**config.mk**
```make
export PLATFORM = asap7
export DESIGN_NAME = wavelet_fir_mac_flat
export DESIGN_NICKNAME = d
export VERILOG_FILES = /design/src/rtl/wavelet_fir_mac_if.sv /design/src/rtl/wavelet_fir_mac.sv /design/src/flat_wrapper.sv
export SDC_FILE = /design/constraint.sdc
export NUM_CORES = 1
export LEC_CHECK = 0
export BUFFER_PORTS_ARGS = -buffer_cell BUFx2_ASAP7_75t_R
export CORE_MARGIN = 1
export CORE_UTILIZATION = 55
export CORNER = TC
export DETAILED_ROUTE_END_ITERATION = 10
export PLACE_DENSITY_LB_ADDON = 0.05
export SYNTH_ARGS = -nofsm -noshare
export SYNTH_HDL_FRONTEND = slang
export SYNTH_SLANG_ARGS = --single-unit
```
**constraint.sdc**
```tcl
# times in ps, capacitances in fF
create_clock -name clk -period 2450 [get_ports clk]
set_clock_uncertainty 15 [all_clocks]
set_input_delay 122.5 -clock clk [delete_from_list [all_inputs] [get_ports clk]]
set_output_delay 122.5 -clock clk [all_outputs]
set_load 1 [all_outputs]
```
**src/rtl/wavelet_fir_mac_if.sv**
```systemverilog
// ---------------------------------------------------------------------------
// wavelet_fir_mac_if
//   Handshake and data bundle for one wavelet FIR channel.
//
//   Signals (named from the filter's point of view):
//     i_sample        signed input sample
//     i_sample_valid  sample offered this cycle
//     i_coeffs        packed signed coefficients, tap k at [k*COEFF_WIDTH +: COEFF_WIDTH]
//     o_ready         filter idle, next offered sample will be accepted
//     o_truncated     signed, shifted and saturated filter result
//     o_valid         one-cycle pulse when o_truncated updates
//     o_busy          filter is running its multiply-accumulate
//     o_dropped       one-cycle pulse for a sample offered while busy
//
//   Modports:
//     master  sample source / result consumer (drives i_*)
//     slave   the filter itself (drives o_*)
// ---------------------------------------------------------------------------
interface wavelet_fir_mac_if #(
  parameter int NUM_TAPS       = 8,
  parameter int SAMPLE_WIDTH   = 8,
  parameter int COEFF_WIDTH    = 8,
  parameter int SUM_TRUNCATION = 8
);

  logic signed [SAMPLE_WIDTH-1:0]         i_sample;
  logic                                   i_sample_valid;
  logic        [NUM_TAPS*COEFF_WIDTH-1:0] i_coeffs;
  logic                                   o_ready;
  logic signed [SUM_TRUNCATION-1:0]       o_truncated;
  logic                                   o_valid;
  logic                                   o_busy;
  logic                                   o_dropped;

  modport master (
    output i_sample,
    output i_sample_valid,
    output i_coeffs,
    input  o_ready,
    input  o_truncated,
    input  o_valid,
    input  o_busy,
    input  o_dropped
  );

  modport slave (
    input  i_sample,
    input  i_sample_valid,
    input  i_coeffs,
    output o_ready,
    output o_truncated,
    output o_valid,
    output o_busy,
    output o_dropped
  );

endinterface

```
**src/rtl/wavelet_fir_mac.sv**
```systemverilog
// ---------------------------------------------------------------------------
// wavelet_fir_mac
//   One wavelet filter channel. Each accepted sample is pushed into a
//   NUM_TAPS-deep delay line and the coefficient set is captured. The filter
//   then walks the taps one per cycle, accumulating c[k]*x[k] at full
//   precision, and finally arithmetic-shifts the sum right by OUT_SHIFT and
//   saturates it to SUM_TRUNCATION signed bits.
//
//   Timing: accept edge E0, MAC edges E1..E(NUM_TAPS); the result and its
//   o_valid pulse appear after E(NUM_TAPS). The next sample can be accepted
//   at E(NUM_TAPS+1).
//
//   Ports:
//     clk   clock, everything on the rising edge
//     rst   synchronous reset, active low; aborts any running MAC silently
//     bus   wavelet_fir_mac_if.slave (sample/coeff inputs, result/status outputs)
// ---------------------------------------------------------------------------
module wavelet_fir_mac #(
  parameter int NUM_TAPS       = 8,
  parameter int SAMPLE_WIDTH   = 8,
  parameter int COEFF_WIDTH    = 8,
  parameter int SUM_TRUNCATION = 8,
  parameter int OUT_SHIFT      = 8
) (
  input  logic              clk,
  input  logic              rst,
  wavelet_fir_mac_if.slave  bus
);

  // -------------------------------------------------------------------------
  // Derived widths
  // -------------------------------------------------------------------------
  localparam int PROD_W = SAMPLE_WIDTH + COEFF_WIDTH;
  // clog2(NUM_TAPS) guard bits: a sum of NUM_TAPS full-scale products fits.
  localparam int ACC_W  = PROD_W + $clog2(NUM_TAPS);
  localparam int IDX_W  = $clog2(NUM_TAPS);

  localparam logic [IDX_W-1:0] LAST_IDX = IDX_W'(NUM_TAPS - 1);

  // Saturation bounds expressed at accumulator width so the comparison is a
  // plain signed compare against the shifted sum.
  localparam logic signed [ACC_W-1:0] SAT_MAX =
    $signed({{(ACC_W-SUM_TRUNCATION+1){1'b0}}, {(SUM_TRUNCATION-1){1'b1}}});
  localparam logic signed [ACC_W-1:0] SAT_MIN =
    $signed({{(ACC_W-SUM_TRUNCATION+1){1'b1}}, {(SUM_TRUNCATION-1){1'b0}}});

  // -------------------------------------------------------------------------
  // FSM
  // -------------------------------------------------------------------------
  typedef enum logic [0:0] {
    IDLE = 1'b0,
    MAC  = 1'b1
  } state_t;

  state_t state_reg;
  state_t state_next;

  // -------------------------------------------------------------------------
  // Datapath state
  // -------------------------------------------------------------------------
  logic signed [SAMPLE_WIDTH-1:0]   x_reg     [NUM_TAPS];
  logic signed [COEFF_WIDTH-1:0]    coeff_reg [NUM_TAPS];
  logic signed [ACC_W-1:0]          acc_reg;
  logic        [IDX_W-1:0]          idx_reg;
  logic signed [SUM_TRUNCATION-1:0] trunc_reg;
  logic                             valid_reg;
  logic                             dropped_reg;

  // Combinational helpers
  logic signed [SAMPLE_WIDTH-1:0]   x_shift  [NUM_TAPS];
  logic signed [COEFF_WIDTH-1:0]    coeff_in [NUM_TAPS];
  logic signed [SAMPLE_WIDTH-1:0]   x_tap;
  logic signed [COEFF_WIDTH-1:0]    c_tap;
  logic signed [PROD_W-1:0]         x_ext;
  logic signed [PROD_W-1:0]         c_ext;
  logic signed [PROD_W-1:0]         product;
  logic signed [ACC_W-1:0]          acc_sum;
  logic signed [ACC_W-1:0]          shifted;
  logic signed [SUM_TRUNCATION-1:0] sat_result;
  logic                             accept;
  logic                             last_tap;

  assign accept   = (state_reg == IDLE) && bus.i_sample_valid;
  assign last_tap = (state_reg == MAC) && (idx_reg == LAST_IDX);

  // -------------------------------------------------------------------------
  // Delay-line shift pattern and coefficient unpacking
  // -------------------------------------------------------------------------
  assign x_shift[0] = bus.i_sample;

  for (genvar gi = 1; gi < NUM_TAPS; gi++) begin : g_shift
    assign x_shift[gi] = x_reg[gi-1];
  end

  for (genvar gi = 0; gi < NUM_TAPS; gi++) begin : g_coeff
    assign coeff_in[gi] = $signed(bus.i_coeffs[gi*COEFF_WIDTH +: COEFF_WIDTH]);
  end

  // -------------------------------------------------------------------------
  // Multiply-accumulate for the current tap
  // -------------------------------------------------------------------------
  assign x_tap = x_reg[idx_reg];
  assign c_tap = coeff_reg[idx_reg];

  // Both operands sign-extended to the full product width before multiplying.
  assign x_ext   = $signed({{COEFF_WIDTH{x_tap[SAMPLE_WIDTH-1]}}, x_tap});
  assign c_ext   = $signed({{SAMPLE_WIDTH{c_tap[COEFF_WIDTH-1]}}, c_tap});
  assign product = x_ext * c_ext;

  assign acc_sum = acc_reg
                 + $signed({{(ACC_W-PROD_W){product[PROD_W-1]}}, product});

  // Arithmetic shift: floors toward -inf for negative sums.
  assign shifted = acc_sum >>> OUT_SHIFT;

  always_comb begin
    sat_result = shifted[SUM_TRUNCATION-1:0];
    if (shifted > SAT_MAX) begin
      sat_result = SAT_MAX[SUM_TRUNCATION-1:0];
    end else if (shifted < SAT_MIN) begin
      sat_result = SAT_MIN[SUM_TRUNCATION-1:0];
    end
  end

  // -------------------------------------------------------------------------
  // FSM: state register
  // -------------------------------------------------------------------------
  always_ff @(posedge clk) begin
    if (!rst) begin
      state_reg <= IDLE;
    end else begin
      state_reg <= state_next;
    end
  end

  // -------------------------------------------------------------------------
  // FSM: next-state logic
  // -------------------------------------------------------------------------
  always_comb begin
    state_next = state_reg;
    case (state_reg)
      IDLE: begin
        if (bus.i_sample_valid) begin
          state_next = MAC;
        end
      end
      MAC: begin
        if (idx_reg == LAST_IDX) begin
          state_next = IDLE;
        end
      end
      default: state_next = IDLE;
    endcase
  end

  // -------------------------------------------------------------------------
  // FSM: outputs decoded from state
  // -------------------------------------------------------------------------
  always_comb begin
    bus.o_ready = 1'b0;
    bus.o_busy  = 1'b0;
    case (state_reg)
      IDLE:    bus.o_ready = 1'b1;
      MAC:     bus.o_busy  = 1'b1;
      default: bus.o_ready = 1'b0;
    endcase
  end

  // -------------------------------------------------------------------------
  // Delay line and coefficient capture: both only move on an accept, so a
  // sample offered while busy and any coefficient change during MAC are
  // invisible to the running computation.
  // -------------------------------------------------------------------------
  always_ff @(posedge clk) begin
    if (!rst) begin
      for (int k = 0; k < NUM_TAPS; k++) begin
        x_reg[k]     <= '0;
        coeff_reg[k] <= '0;
      end
    end else if (accept) begin
      x_reg     <= x_shift;
      coeff_reg <= coeff_in;
    end
  end

  // -------------------------------------------------------------------------
  // Accumulator, tap index, result register and status pulses
  // -------------------------------------------------------------------------
  always_ff @(posedge clk) begin
    if (!rst) begin
      acc_reg     <= '0;
      idx_reg     <= '0;
      trunc_reg   <= '0;
      valid_reg   <= 1'b0;
      dropped_reg <= 1'b0;
    end else begin
      valid_reg   <= 1'b0;
      dropped_reg <= (state_reg == MAC) && bus.i_sample_valid;

      if (accept) begin
        acc_reg <= '0;
        idx_reg <= '0;
      end else if (state_reg == MAC) begin
        acc_reg <= acc_sum;
        if (last_tap) begin
          // Result includes the final product, hence acc_sum not acc_reg.
          idx_reg   <= '0;
          trunc_reg <= sat_result;
          valid_reg <= 1'b1;
        end else begin
          idx_reg <= idx_reg + 1'b1;
        end
      end
    end
  end

  assign bus.o_truncated = trunc_reg;
  assign bus.o_valid     = valid_reg;
  assign bus.o_dropped   = dropped_reg;

endmodule

```
**src/flat_wrapper.sv**
```systemverilog
// flat-port wrapper written by rule: the top's interface ports become plain ports
module wavelet_fir_mac_flat 
#(
  parameter int NUM_TAPS       = 8,
  parameter int SAMPLE_WIDTH   = 8,
  parameter int COEFF_WIDTH    = 8,
  parameter int SUM_TRUNCATION = 8,
  parameter int OUT_SHIFT      = 8
)
  (clk, rst, bus_i_sample, bus_i_sample_valid, bus_i_coeffs, bus_o_ready, bus_o_truncated, bus_o_valid, bus_o_busy, bus_o_dropped);
  wavelet_fir_mac_if #(.NUM_TAPS(NUM_TAPS), .SAMPLE_WIDTH(SAMPLE_WIDTH), .COEFF_WIDTH(COEFF_WIDTH), .SUM_TRUNCATION(SUM_TRUNCATION)) bus_i ();
  input  logic clk;
  input  logic rst;
  input wire logic [$bits(bus_i.i_sample)-1:0] bus_i_sample;
  input wire logic [$bits(bus_i.i_sample_valid)-1:0] bus_i_sample_valid;
  input wire logic [$bits(bus_i.i_coeffs)-1:0] bus_i_coeffs;
  output wire logic [$bits(bus_i.o_ready)-1:0] bus_o_ready;
  output wire logic [$bits(bus_i.o_truncated)-1:0] bus_o_truncated;
  output wire logic [$bits(bus_i.o_valid)-1:0] bus_o_valid;
  output wire logic [$bits(bus_i.o_busy)-1:0] bus_o_busy;
  output wire logic [$bits(bus_i.o_dropped)-1:0] bus_o_dropped;
  assign bus_i.i_sample = bus_i_sample;
  assign bus_i.i_sample_valid = bus_i_sample_valid;
  assign bus_i.i_coeffs = bus_i_coeffs;
  assign bus_o_ready = bus_i.o_ready;
  assign bus_o_truncated = bus_i.o_truncated;
  assign bus_o_valid = bus_i.o_valid;
  assign bus_o_busy = bus_i.o_busy;
  assign bus_o_dropped = bus_i.o_dropped;
  wavelet_fir_mac #(.NUM_TAPS(NUM_TAPS), .SAMPLE_WIDTH(SAMPLE_WIDTH), .COEFF_WIDTH(COEFF_WIDTH), .SUM_TRUNCATION(SUM_TRUNCATION), .OUT_SHIFT(OUT_SHIFT)) u_core (.clk(clk), .rst(rst), .bus(bus_i));
endmodule
```
; ---- Word level (Yosys, flattened, before mapping)
; Index checks and enable logic that the tools add are counted.
[classes]
n_shift = 0
bitwise = 4
mux = 15
n_mul = 1
n_addsub = 2
n_reduce_logical = 6
div_mod_pow = 0
order_cmp = 3
eq_ne = 1
[op_table]
columns = cell, n
row1 = 8-bit binary-select mux with 3-bit select, 2
row2 = 8-bit two-way mux, 6
row3 = 19-bit by 16-bit adder with 19-bit output, 1
row4 = 8-bit by 8-bit multiplier with 16-bit output, 1
row5 = 11-bit by 8-bit > comparator with 1-bit output (second input constant), 1
row6 = 11-bit by 8-bit < comparator with 1-bit output (second input constant), 1
row7 = 1-bit two-way mux, 5
row8 = 4-bit >= comparator (second input constant), 1
row9 = 3-bit NOT with 4-bit output, 1
row10 = 3-bit by 1-bit adder with 3-bit output (second input constant), 1
row11 = 3-bit == test (second input constant), 1
row12 = 1-bit logical AND, 3
row13 = 3-bit two-way mux, 1
row14 = 1-bit NOT, 3
row15 = 3-bit AND reduction, 1
row16 = 3-bit OR reduction, 1
row17 = 1-bit case mux with 2 select lines, 1
row18 = 2-bit OR reduction, 1
[totals]
ramBits = 0
wordCells = 54
output_inout_bits = 12
reg_bits = 161
latch_bits = 0
memories = 0
mem_bits_ro = 0

; ---- Logic depth before layout (Yosys ltp)
; Gate-level depths: netlist of run 1.
[logic_depth]
word_depth = 9
mapped_depth = 34
ltp_nobuf = 29

; ---- Worst setup path after synthesis of run 1
; No wires, ideal clock.
[synth_path]
path_kind = register -> register
from = register u_core.idx_reg[1]
to = register u_core.trunc_reg[0], in the netlist u_core.bus.o_truncated[0]
required_ps = 2416.0
path_slack_ps = 1349.2
stages_incl_launch_ff = 33
synth_period_minus_slack_ps = 1100.8
arrival_time_ps = 1066.8
cell_sequence = DFFHQNx1 -> BUFx3 -> BUFx2 -> BUFx2 -> BUFx2 -> OA211x2 -> OR3x1 -> OA21x2 -> BUFx2 -> NAND2x1 -> FAx1 -> FAx1 -> XNOR2x2 -> FAx1 -> INVx1 -> AND3x1 -> NOR2x1 -> FAx1 -> INVx1 -> FAx1 -> INVx1 -> FAx1 -> OR2x2 -> AOI21x1 -> OA21x2 -> OA21x2 -> NAND2x1 -> OAI22x1 -> MAJx2 -> MAJx2 -> XNOR2x2 -> OAI21x1 -> OA21x2
[synth_via]
elab_chain_len = 9
elab_cells_between_ends = 16
[synth_lines]
columns = element, line_no
row1 = start: declaration, wavelet_fir_mac.sv:64  ; logic [IDX_W-1:0] idx_reg;
row2 = start signal: assignment, wavelet_fir_mac.sv:211  ; idx_reg <= idx_reg + 1'b1;
row3 = 3-bit NOT with 4-bit output (implied by the code), "wavelet_fir_mac.sv:102, wavelet_fir_mac.sv:103"
row4 = 8-bit binary-select mux with 3-bit select (on tied branches), "wavelet_fir_mac.sv:102, wavelet_fir_mac.sv:103"
row5 = 8-bit two-way mux (on tied branches) (2 in series), "wavelet_fir_mac.sv:102, wavelet_fir_mac.sv:103"
row6 = 8-bit by 8-bit multiplier with 16-bit output, wavelet_fir_mac.sv:108  ; assign product = x_ext * c_ext;
row7 = 19-bit by 16-bit adder with 19-bit output, wavelet_fir_mac.sv:111  ; + $signed({{(ACC_W-PROD_W){product[PROD_W-1]}}, product});
row8 = 11-bit by 8-bit < comparator with 1-bit output, wavelet_fir_mac.sv:120  ; end else if (shifted < SAT_MIN) begin
row9 = 8-bit two-way mux, wavelet_fir_mac.sv:120
row10 = 8-bit two-way mux, wavelet_fir_mac.sv:118  ; if (shifted > SAT_MAX) begin
row11 = end signal: assignment, wavelet_fir_mac.sv:208  ; trunc_reg <= sat_result;
row12 = end: declaration, wavelet_fir_mac.sv:65  ; logic signed [SUM_TRUNCATION-1:0] trunc_reg;
; Parallel ways exist; a longest one is shown, timed or not. The select of a mux whose other input is x is not followed.
; A chain may end at the register's enable or synchronous reset.

; ---- Worst setup path in the final report of run 1
[layout_path]
from = register u_core.idx_reg[0]
to = register u_core.trunc_reg[1], in the netlist u_core.bus.o_truncated[1]
; Same word-level chain as after synthesis.

==> results of run 1 <==
## area by class of cell
cell class                 instances  area (sq um)
multi-input combinational        730          88.7
tap                              122          3.56
fill                            1494           109
clock inverter                    14          3.97
timing repair buffer              93          6.88
clock buffer                      18          3.81
inverter                         227          9.94
sequential                       161          47.0
## cells in the mapped netlist
master / n / area share, %
AO32x1_ASAP7_75t_R: 2 / 0.15
DFFHQNx1_ASAP7_75t_R: 161 / 31
BUFx3_ASAP7_75t_R: 6 / 0.35
NOR3x1_ASAP7_75t_R: 6 / 0.63
OAI21x1_ASAP7_75t_R: 8 / 0.61
INVx1_ASAP7_75t_R: 226 / 6.5
BUFx4f_ASAP7_75t_R: 1 / 0.077
AOI22x1_ASAP7_75t_R: 3 / 0.29
OR2x2_ASAP7_75t_R: 9 / 0.52
BUFx6f_ASAP7_75t_R: 4 / 0.38
AO211x2_ASAP7_75t_R: 5 / 0.77
AO21x1_ASAP7_75t_R: 55 / 3.2
OA21x2_ASAP7_75t_R: 21 / 1.4
AND5x1_ASAP7_75t_R: 1 / 0.077
NAND2x1_ASAP7_75t_R: 96 / 5.5
NAND3x2_ASAP7_75t_R: 1 / 0.19
XNOR2x2_ASAP7_75t_R: 50 / 5.3
OAI22x1_ASAP7_75t_R: 44 / 4.2
AND4x1_ASAP7_75t_R: 3 / 0.20
XOR2x2_ASAP7_75t_R: 14 / 1.5
MAJx2_ASAP7_75t_R: 10 / 0.86
NOR2x1_ASAP7_75t_R: 32 / 1.8
AND2x2_ASAP7_75t_R: 75 / 4.3
OA211x2_ASAP7_75t_R: 67 / 5.1
XOR2x1_ASAP7_75t_R: 1 / 0.12
AO22x1_ASAP7_75t_R: 88 / 7.6
OA22x2_ASAP7_75t_R: 1 / 0.096
BUFx12f_ASAP7_75t_R: 3 / 0.52
FAx1_ASAP7_75t_R: 66 / 8.9
AO22x2_ASAP7_75t_R: 2 / 0.19
AOI21x1_ASAP7_75t_R: 17 / 1.3
BUFx2_ASAP7_75t_R: 60 / 2.9
NAND3x1_ASAP7_75t_R: 2 / 0.21
AND3x1_ASAP7_75t_R: 10 / 0.58
INVx2_ASAP7_75t_R: 1 / 0.038
XNOR2x1_ASAP7_75t_R: 6 / 0.69
OR3x1_ASAP7_75t_R: 35 / 2.0
## cells by family after synthesis
kind of cell,after synthesis
AOI/OAI and AO/OA,313
xor gates and xnor gates,71
adders and majority gates,76
buffers and inverters,301
DFF,161
and+or+nand+nor,270
## per-stage QoR
| stage | total power [mW] | setup WS, ps | util (%) |
|---|---|---|---|
| finish | 0.279 | 1259 | 60.0 |
| global route | 0.289 | 1206 | 60.0 |
| CTS | 0.281 | 1267 | 60.0 |
| detailed placement | 0.202 | 1268 | 57.2 |
| global placement | 0.202 | 1281 | 57.2 |
| floorplan | 0.193 | 1349 | - |
## routing by layer
metal | GRT usage, % | vias to the layer above | routed length, microns
M7 | 0 | - | 0
M6 | 0 | 0 | 0
M5 | 2.06 | 0 | 60
M4 | 2.44 | 68 | 193
M3 | 20.7 | 379 | 1400
M2 | 24.9 | 5462 | 1190
M1 | - | 3820 | -
## power groups by stage
stage | registers [mW] | clock network (mW) | logic [mW]
after floorplan | 0.0874 | 0 | 0.105
after global placement | 0.0880 | 0 | 0.114
after detailed placement | 0.0880 | 0 | 0.114
after CTS | 0.0850 | 0.0812 | 0.115
after global routing | 0.0850 | 0.0835 | 0.120
final | 0.0849 | 0.0803 | 0.114
## worst max-delay path: cells and delay by family, from the launching register on
| family | cells | cell delay (ps) |
|---|---|---|
| simple gates | 6 | 176 |
| fa+ha+maj | 8 | 336 |
| buf+inv | 4 | 146 |
| xor+xnor | 2 | 94 |
| compound gates | 8 | 264 |
| flops | 1 | 103 |
## how the worst max path moves through the flow
stage / startpoint / end / slack, ps / depth (start not counted)
global route: u_core.idx_reg[0] / u_core.bus.o_truncated[1] / 1206 / 29
floorplan: u_core.idx_reg[1] / u_core.bus.o_truncated[0] / 1349 / 32
global placement: u_core.idx_reg[0] / u_core.bus.o_truncated[0] / 1281 / 25
detailed placement: u_core.idx_reg[0] / u_core.bus.o_truncated[6] / 1268 / 29
CTS: u_core.idx_reg[0] / u_core.bus.o_truncated[1] / 1267 / 26
finish: u_core.idx_reg[0] / u_core.bus.o_truncated[1] / 1259 / 28
==> implementation parameters, run 1 <==
Parameter                              Value

Drt
  Overall via count from detail_route    9729
  First drt pass iteration count    4
  Overall routed net length    2.84 mm
  Post-route DRC violation count    0
  Number of nets with antenna violations after detailed routing    0
  Vias/cell    7.13
  Drt wl/cell    2.08 microns
  Count of routing violations after the opening detailed-route iteration    293

Min path
  Hold Path Origin    u_core.x_reg[49]
  WHS Path Cells    1
  Hold Crit Class    reg2reg
  Worst Hold End    u_core.x_reg[41]

Synthesis
  Basic-gate share of the synthesized area counting and, or, nand and nor cells    16.1%
  Yosys synthesis warning count    1
  Number of unique standard cell types used by synthesis    37
  Seq/Total Area, Yosys    30.9%
  Post-synthesis share of cell area spent on xor and xnor gates    7.56%
  Cell area after synthesis    152 sq um
  Dominant combinational cell family by area after synthesis    compound AO/OA/AOI/OAI gates
  Cell count after synthesis    1192
  Post-Synthesis Net Count    1333
  Share of the synthesized area in compound gates (AO/OA/AOI/OAI)    25.0%
  Register bit count reported by yosys    161
  Area share of fa/ha/maj cells after synthesis    9.73%
  Mean post-synth cell area    0.127 sq um

Timing
  Hold Slack    32.2 ps
  Number of slew-limit violations in the final report    0
  Fmax achieved    839 MHz
  Crit share post-route    48.6%
  Max_slew headroom    9.91%
  Transition at the pin with the smallest max-transition slack    288 ps
  Final TNS setup    0 ps
  Setup repair after global routing missed its margin    false
  Final worst path period need    1191 ps
  Total setup violations reported at the end of the flow    0
  Final hold violation count    0

Cells and area
  Post-route non-filler standard cell count    1365
  Growth of design area from synthesis to finish    7.82%
  Commonest non-fill, non-tap cells in the layout    INVx1_ASAP7_75t_R, DFFHQNx1_ASAP7_75t_R, NAND2x1_ASAP7_75t_R
  Share of cells above drive strength 1    30.9%
  Leading cell type in the layout, fill and taps excluded    INVx1_ASAP7_75t_R
  Final antenna diode count    0
  Post-layout nets    1371
  Final instance area    164 sq um

CTS
  Number of levels in the clock H-tree    4
  Setup Fix Bufs, Post-CTS    0
  Clock insertion delay at the later pin of the skew report    88 ps
  Clock-pin slew on the worst setup and hold paths    20 ps
  Clock buffer depth    2
  Number of resized instances in the post-cts repair step    0
  TritonCTS buffer count    17
  Number of sinks handled by clock tree synthesis    161
  CTS tree    built
  Number of buffers inserted by hold repair at cts    0
  Clk Tree Root Cell    BUFx4_ASAP7_75t_R

Setup path
  Stage delay of the slowest cell on the critical path    103 ps
  Category of the most critical setup path    reg2reg
  Worst Reg-to-Reg Cells    28
  Crit Reg-Reg Startpoint    u_core.idx_reg[0]
  Worst Path Required    2507 ps
  RR Endpoint    u_core.bus.o_truncated[1]
  Slack of the worst reg-to-reg path    1259 ps
  Category of the worst setup path launch point    flip-flop
  Crit path max-delay cell type    DFFHQNx3_ASAP7_75t_R
  Arrival @ worst endpoint    1249 ps
  Most Frequent Cell on Critical Path    FAx1_ASAP7_75t_R
  Nature of the critical path endpoint    flip-flop
  Peak fanout along the critical path    79

Floorplanning
  Core Region    273 sq um
  Die boundary width    18.6 microns
  Die footprint    347 sq um
  Die boundary height    18.6 microns
  Ports    87
  Cell row count    61
  Initial standard-cell utilization of the core    55.7%

Placed design
  Count of buffers from port buffering    86
  HPWL Detailed    2.07 mm
  Cell area after placement    156 sq um
  RD Place Congestion    0.587
  DP Cell Count    1333

Pwr
  Leak Pwr    142 nW
  Part of the total power dissipated in combinational logic    40.9%
  Int Power    0.173 mW
  Pwr/cell area    1710 nW/um^2
  Peak supply drop    1.00 mV
  Clock network fraction of total power    28.8%
  Power share of the sequential group    30.4%
  Psw    0.106 mW
  Proportion of total power due to net switching    38.1%

GRT
  Total track usage    10.3%
  Global route total overflow    0
  Largest net degree at the start of global routing    108
  Number of global-route vias before repair    9142
  Wire length of the first global-routing pass    4.59 mm

Outcome
  Outcome    finished clean

Job
  Count of max-cap constraint violations    0
No activity file was read; power rests on OpenSTA's default activity.
==> run 2, diff against run 1 <==
--- a/config.mk
+++ b/config.mk
@@ -5,6 +5,7 @@
 export SDC_FILE = /design/constraint.sdc
 export NUM_CORES = 1
 export LEC_CHECK = 0
+export ABC_AREA = 1
 export BUFFER_PORTS_ARGS = -buffer_cell BUFx2_ASAP7_75t_R
 export CORE_MARGIN = 1
 export CORE_UTILIZATION = 55
==> constraint.sdc (replaced) <==
# times in ps, capacitances in fF
create_clock -name clk -period 1237 [get_ports clk]
set_clock_uncertainty 15 [all_clocks]
set_input_delay 61.85 -clock clk [delete_from_list [all_inputs] [get_ports clk]]
set_output_delay 61.85 -clock clk [all_outputs]
set_load 1 [all_outputs]
==> run 2 against run 1 <==
Critical path depth grew 3. Sequential share of layout area shrank 1.8 points. Fmax grew 7.3%. Utilization grew 4.0 points. Global-route usage grew 0.32 points. Setup slack lost 1100 ps. Wire length grew 0.91%. Non-clock buffer count grew 147. Largest cell class unchanged. Largest power group unchanged.
==> implementation parameters, run 2 <==
Parameter                              Value

Cells and area
  Commonest non-fill, non-tap cells in the layout    INVx1_ASAP7_75t_R, BUFx2_ASAP7_75t_R, DFFHQNx1_ASAP7_75t_R
  Leading cell type in the layout, fill and taps excluded    INVx1_ASAP7_75t_R
  Share of cells above drive strength 1    32.9%
  Post-route non-filler standard cell count    1543
  Final instance area    175 sq um
  Final antenna diode count    0
  Layout Utilization    64.0%
  Growth of design area from synthesis to finish    15.3%
  Post-layout nets    1549

Pwr
  Clock network fraction of total power    26.9%
  Part of the total power dissipated in combinational logic    41.9%
  Peak supply drop    2.00 mV
  Proportion of total power due to net switching    38.9%
  Leak Pwr    147 nW
  Pwr/cell area    3130 nW/um^2
  Power share of the sequential group    31.2%
  Psw    0.212 mW
  Int Power    0.334 mW

Timing
  Final TNS setup    0 ps
  Final worst path period need    1110 ps
  Total setup violations reported at the end of the flow    0
  Hold Slack    4.01 ps
  Transition at the pin with the smallest max-transition slack    248 ps
  Max_slew headroom    22.5%
  Setup repair after global routing missed its margin    false
  Final hold violation count    0
  Fmax achieved    901 MHz
  Crit share post-route    89.7%
  Number of slew-limit violations in the final report    0

Synthesis
  Yosys synthesis warning count    1
  Top cells by count, synth    INVx1_ASAP7_75t_R, DFFHQNx1_ASAP7_75t_R, AO22x1_ASAP7_75t_R
  Cell count after synthesis    1212
  Proportion of register bits with asynchronous set or reset after synthesis    0%
  Number of unique standard cell types used by synthesis    39
  Post-synth top flop    DFFHQNx1_ASAP7_75t_R
  Cell area after synthesis    152 sq um
  Synth top area cells    DFFHQNx1_ASAP7_75t_R, AO22x1_ASAP7_75t_R, FAx1_ASAP7_75t_R
  Seq/Total Area, Yosys    31.0%
  Most frequently used cell type in the post-synthesis netlist    INVx1_ASAP7_75t_R
  Register bit count reported by yosys    161
  Cell accounting for the most synthesized area    DFFHQNx1_ASAP7_75t_R
  Top-area cell type share of the netlist area    31.0%
  Mean post-synth cell area    0.125 sq um
  Post-Synthesis Net Count    1353

Floorplanning
  Ports    87
  Initial standard-cell utilization of the core    55.5%
  Cell row count    61
  Die boundary height    18.6 microns
  Die boundary width    18.6 microns
  Die footprint    346 sq um
  Core Region    273 sq um

Setup path
  Worst Path Required    1294 ps
  Slack of the worst reg-to-reg path    127 ps
  RR Endpoint    u_core.bus.o_truncated[6]
  Category of the worst setup path launch point    flip-flop
  Stage delay of the slowest cell on the critical path    118 ps
  Nature of the critical path endpoint    flip-flop
  Worst Reg-to-Reg Cells    31
  Arrival @ worst endpoint    1167 ps
  Peak fanout along the critical path    25
  Crit path max-delay cell type    DFFHQNx2_ASAP7_75t_R
  Category of the most critical setup path    reg2reg
  Critical Path End    u_core.bus.o_truncated[6]
  Crit Reg-Reg Startpoint    u_core.idx_reg[0]
  Start point of the critical path    u_core.idx_reg[0]
  Most Frequent Cell on Critical Path    INVx1_ASAP7_75t_R

Drt
  Routed wire length on M3    1.48 mm
  Count of routing violations after the opening detailed-route iteration    255
  Number of nets with antenna violations after detailed routing    0
  Vias/cell    6.65
  Post-route DRC violation count    0
  Overall via count from detail_route    10.3k
  First drt pass iteration count    4
  M4 Routed Length    197 microns
  Drt wl/cell    1.86 microns
  WL M2    1.13 mm
  Overall routed net length    2.87 mm
  Uppermost metal layer occupied by signal nets    M5

CTS
  CTS tree    built
  Clock insertion delay at the later pin of the skew report    90 ps
  Clk Tree Root Cell    BUFx4_ASAP7_75t_R
  Number of resized instances in the post-cts repair step    0
  Number of buffers inserted by hold repair at cts    145
  Clock buffer depth    2
  Clock-pin slew on the worst setup and hold paths    19 ps
  Number of sinks handled by clock tree synthesis    161
  TritonCTS buffer count    17
  Setup Fix Bufs, Post-CTS    0
  Number of levels in the clock H-tree    4

Placed design
  DP Cell Count    1364
  Count of buffers from port buffering    86
  HPWL Detailed    2.04 mm
  Cell area after placement    156 sq um
  RD Place Congestion    0.545

GRT
  Global route total overflow    0
  Largest net degree at the start of global routing    113
  Wire length of the first global-routing pass    4.78 mm
  Total track usage    10.6%
  Number of global-route vias before repair    9885

Min path
  Hold Path Origin    bus_i_coeffs[9]
  Hold Crit Class    in2reg
  WHS Path Cells    3

Job
  Count of max-cap constraint violations    0

Outcome
  Outcome    finished clean
[run 2: worst min path at each step]
stage	end	slack [ps]
floorplan	u_core.x_reg[1]	47
global placement	u_core.x_reg[1]	48
detailed placement	u_core.x_reg[1]	48
CTS	u_core.coeff_reg[56]	0.4
global route	u_core.coeff_reg[49]	0.9
finish	u_core.coeff_reg[49]	4
[run 2: cell type report]
| type | count | area, sq um |
|---|---|---|
| Tap cell | 122 | 3.56 |
| Fill cell | 1410 | 98.2 |
| Inverter | 278 | 12.4 |
| Clock inverter | 15 | 4.26 |
| Timing Repair Buffer | 240 | 17.7 |
| Multi-Input combinational cell | 710 | 86.6 |
| Sequential cell | 161 | 47.0 |
| Clock buffer | 17 | 3.37 |
[run 2: through the flow]
stage,worst slack (ps),total power [mW]
2_1_floorplan,231,0.380
5_1_grt,75.0,0.565
3_5_place_dp,127,0.398
4_1_cts,120,0.549
6_report,127,0.546
3_3_place_gp,135,0.397
[run 2: power by group through the flow]
stage	registers, mW	clock network (mW)	logic [mW]
after floorplan	0.175	0	0.205
after global placement	0.176	0	0.221
after detailed placement	0.176	0	0.222
after CTS	0.170	0.148	0.230
after global routing	0.170	0.153	0.241
final	0.170	0.147	0.229
[run 2: critical path: cells and delay by family (launching register included)]
family	cells	cell delay (ps)
and+or+nand+nor	7	186
DFF	1	118
adders and majority gates	5	188
AOI/OAI and AO/OA	9	261
buffers and inverters	6	150
xor gates and xnor gates	4	166
[run 2: cells by family after synthesis]
group	share of synthesized area [%]
XOR/XNOR	6.48
adder cells (fa/ha/maj)	8.97
AND/OR/NAND/NOR	14.0
flip-flops	31.0
AO/OA/AOI/OAI	27.6
buffers and inverters	11.9
[run 2: metal layers]
| layer | global-route usage, % | vias up |
|---|---|---|
| M1 | - | 4116 |
| M2 | 24.1 | 5643 |
| M3 | 22.6 | 441 |
| M4 | 2.36 | 59 |
| M5 | 2.35 | 0 |
| M6 | 0 | 0 |
| M7 | 0 | - |
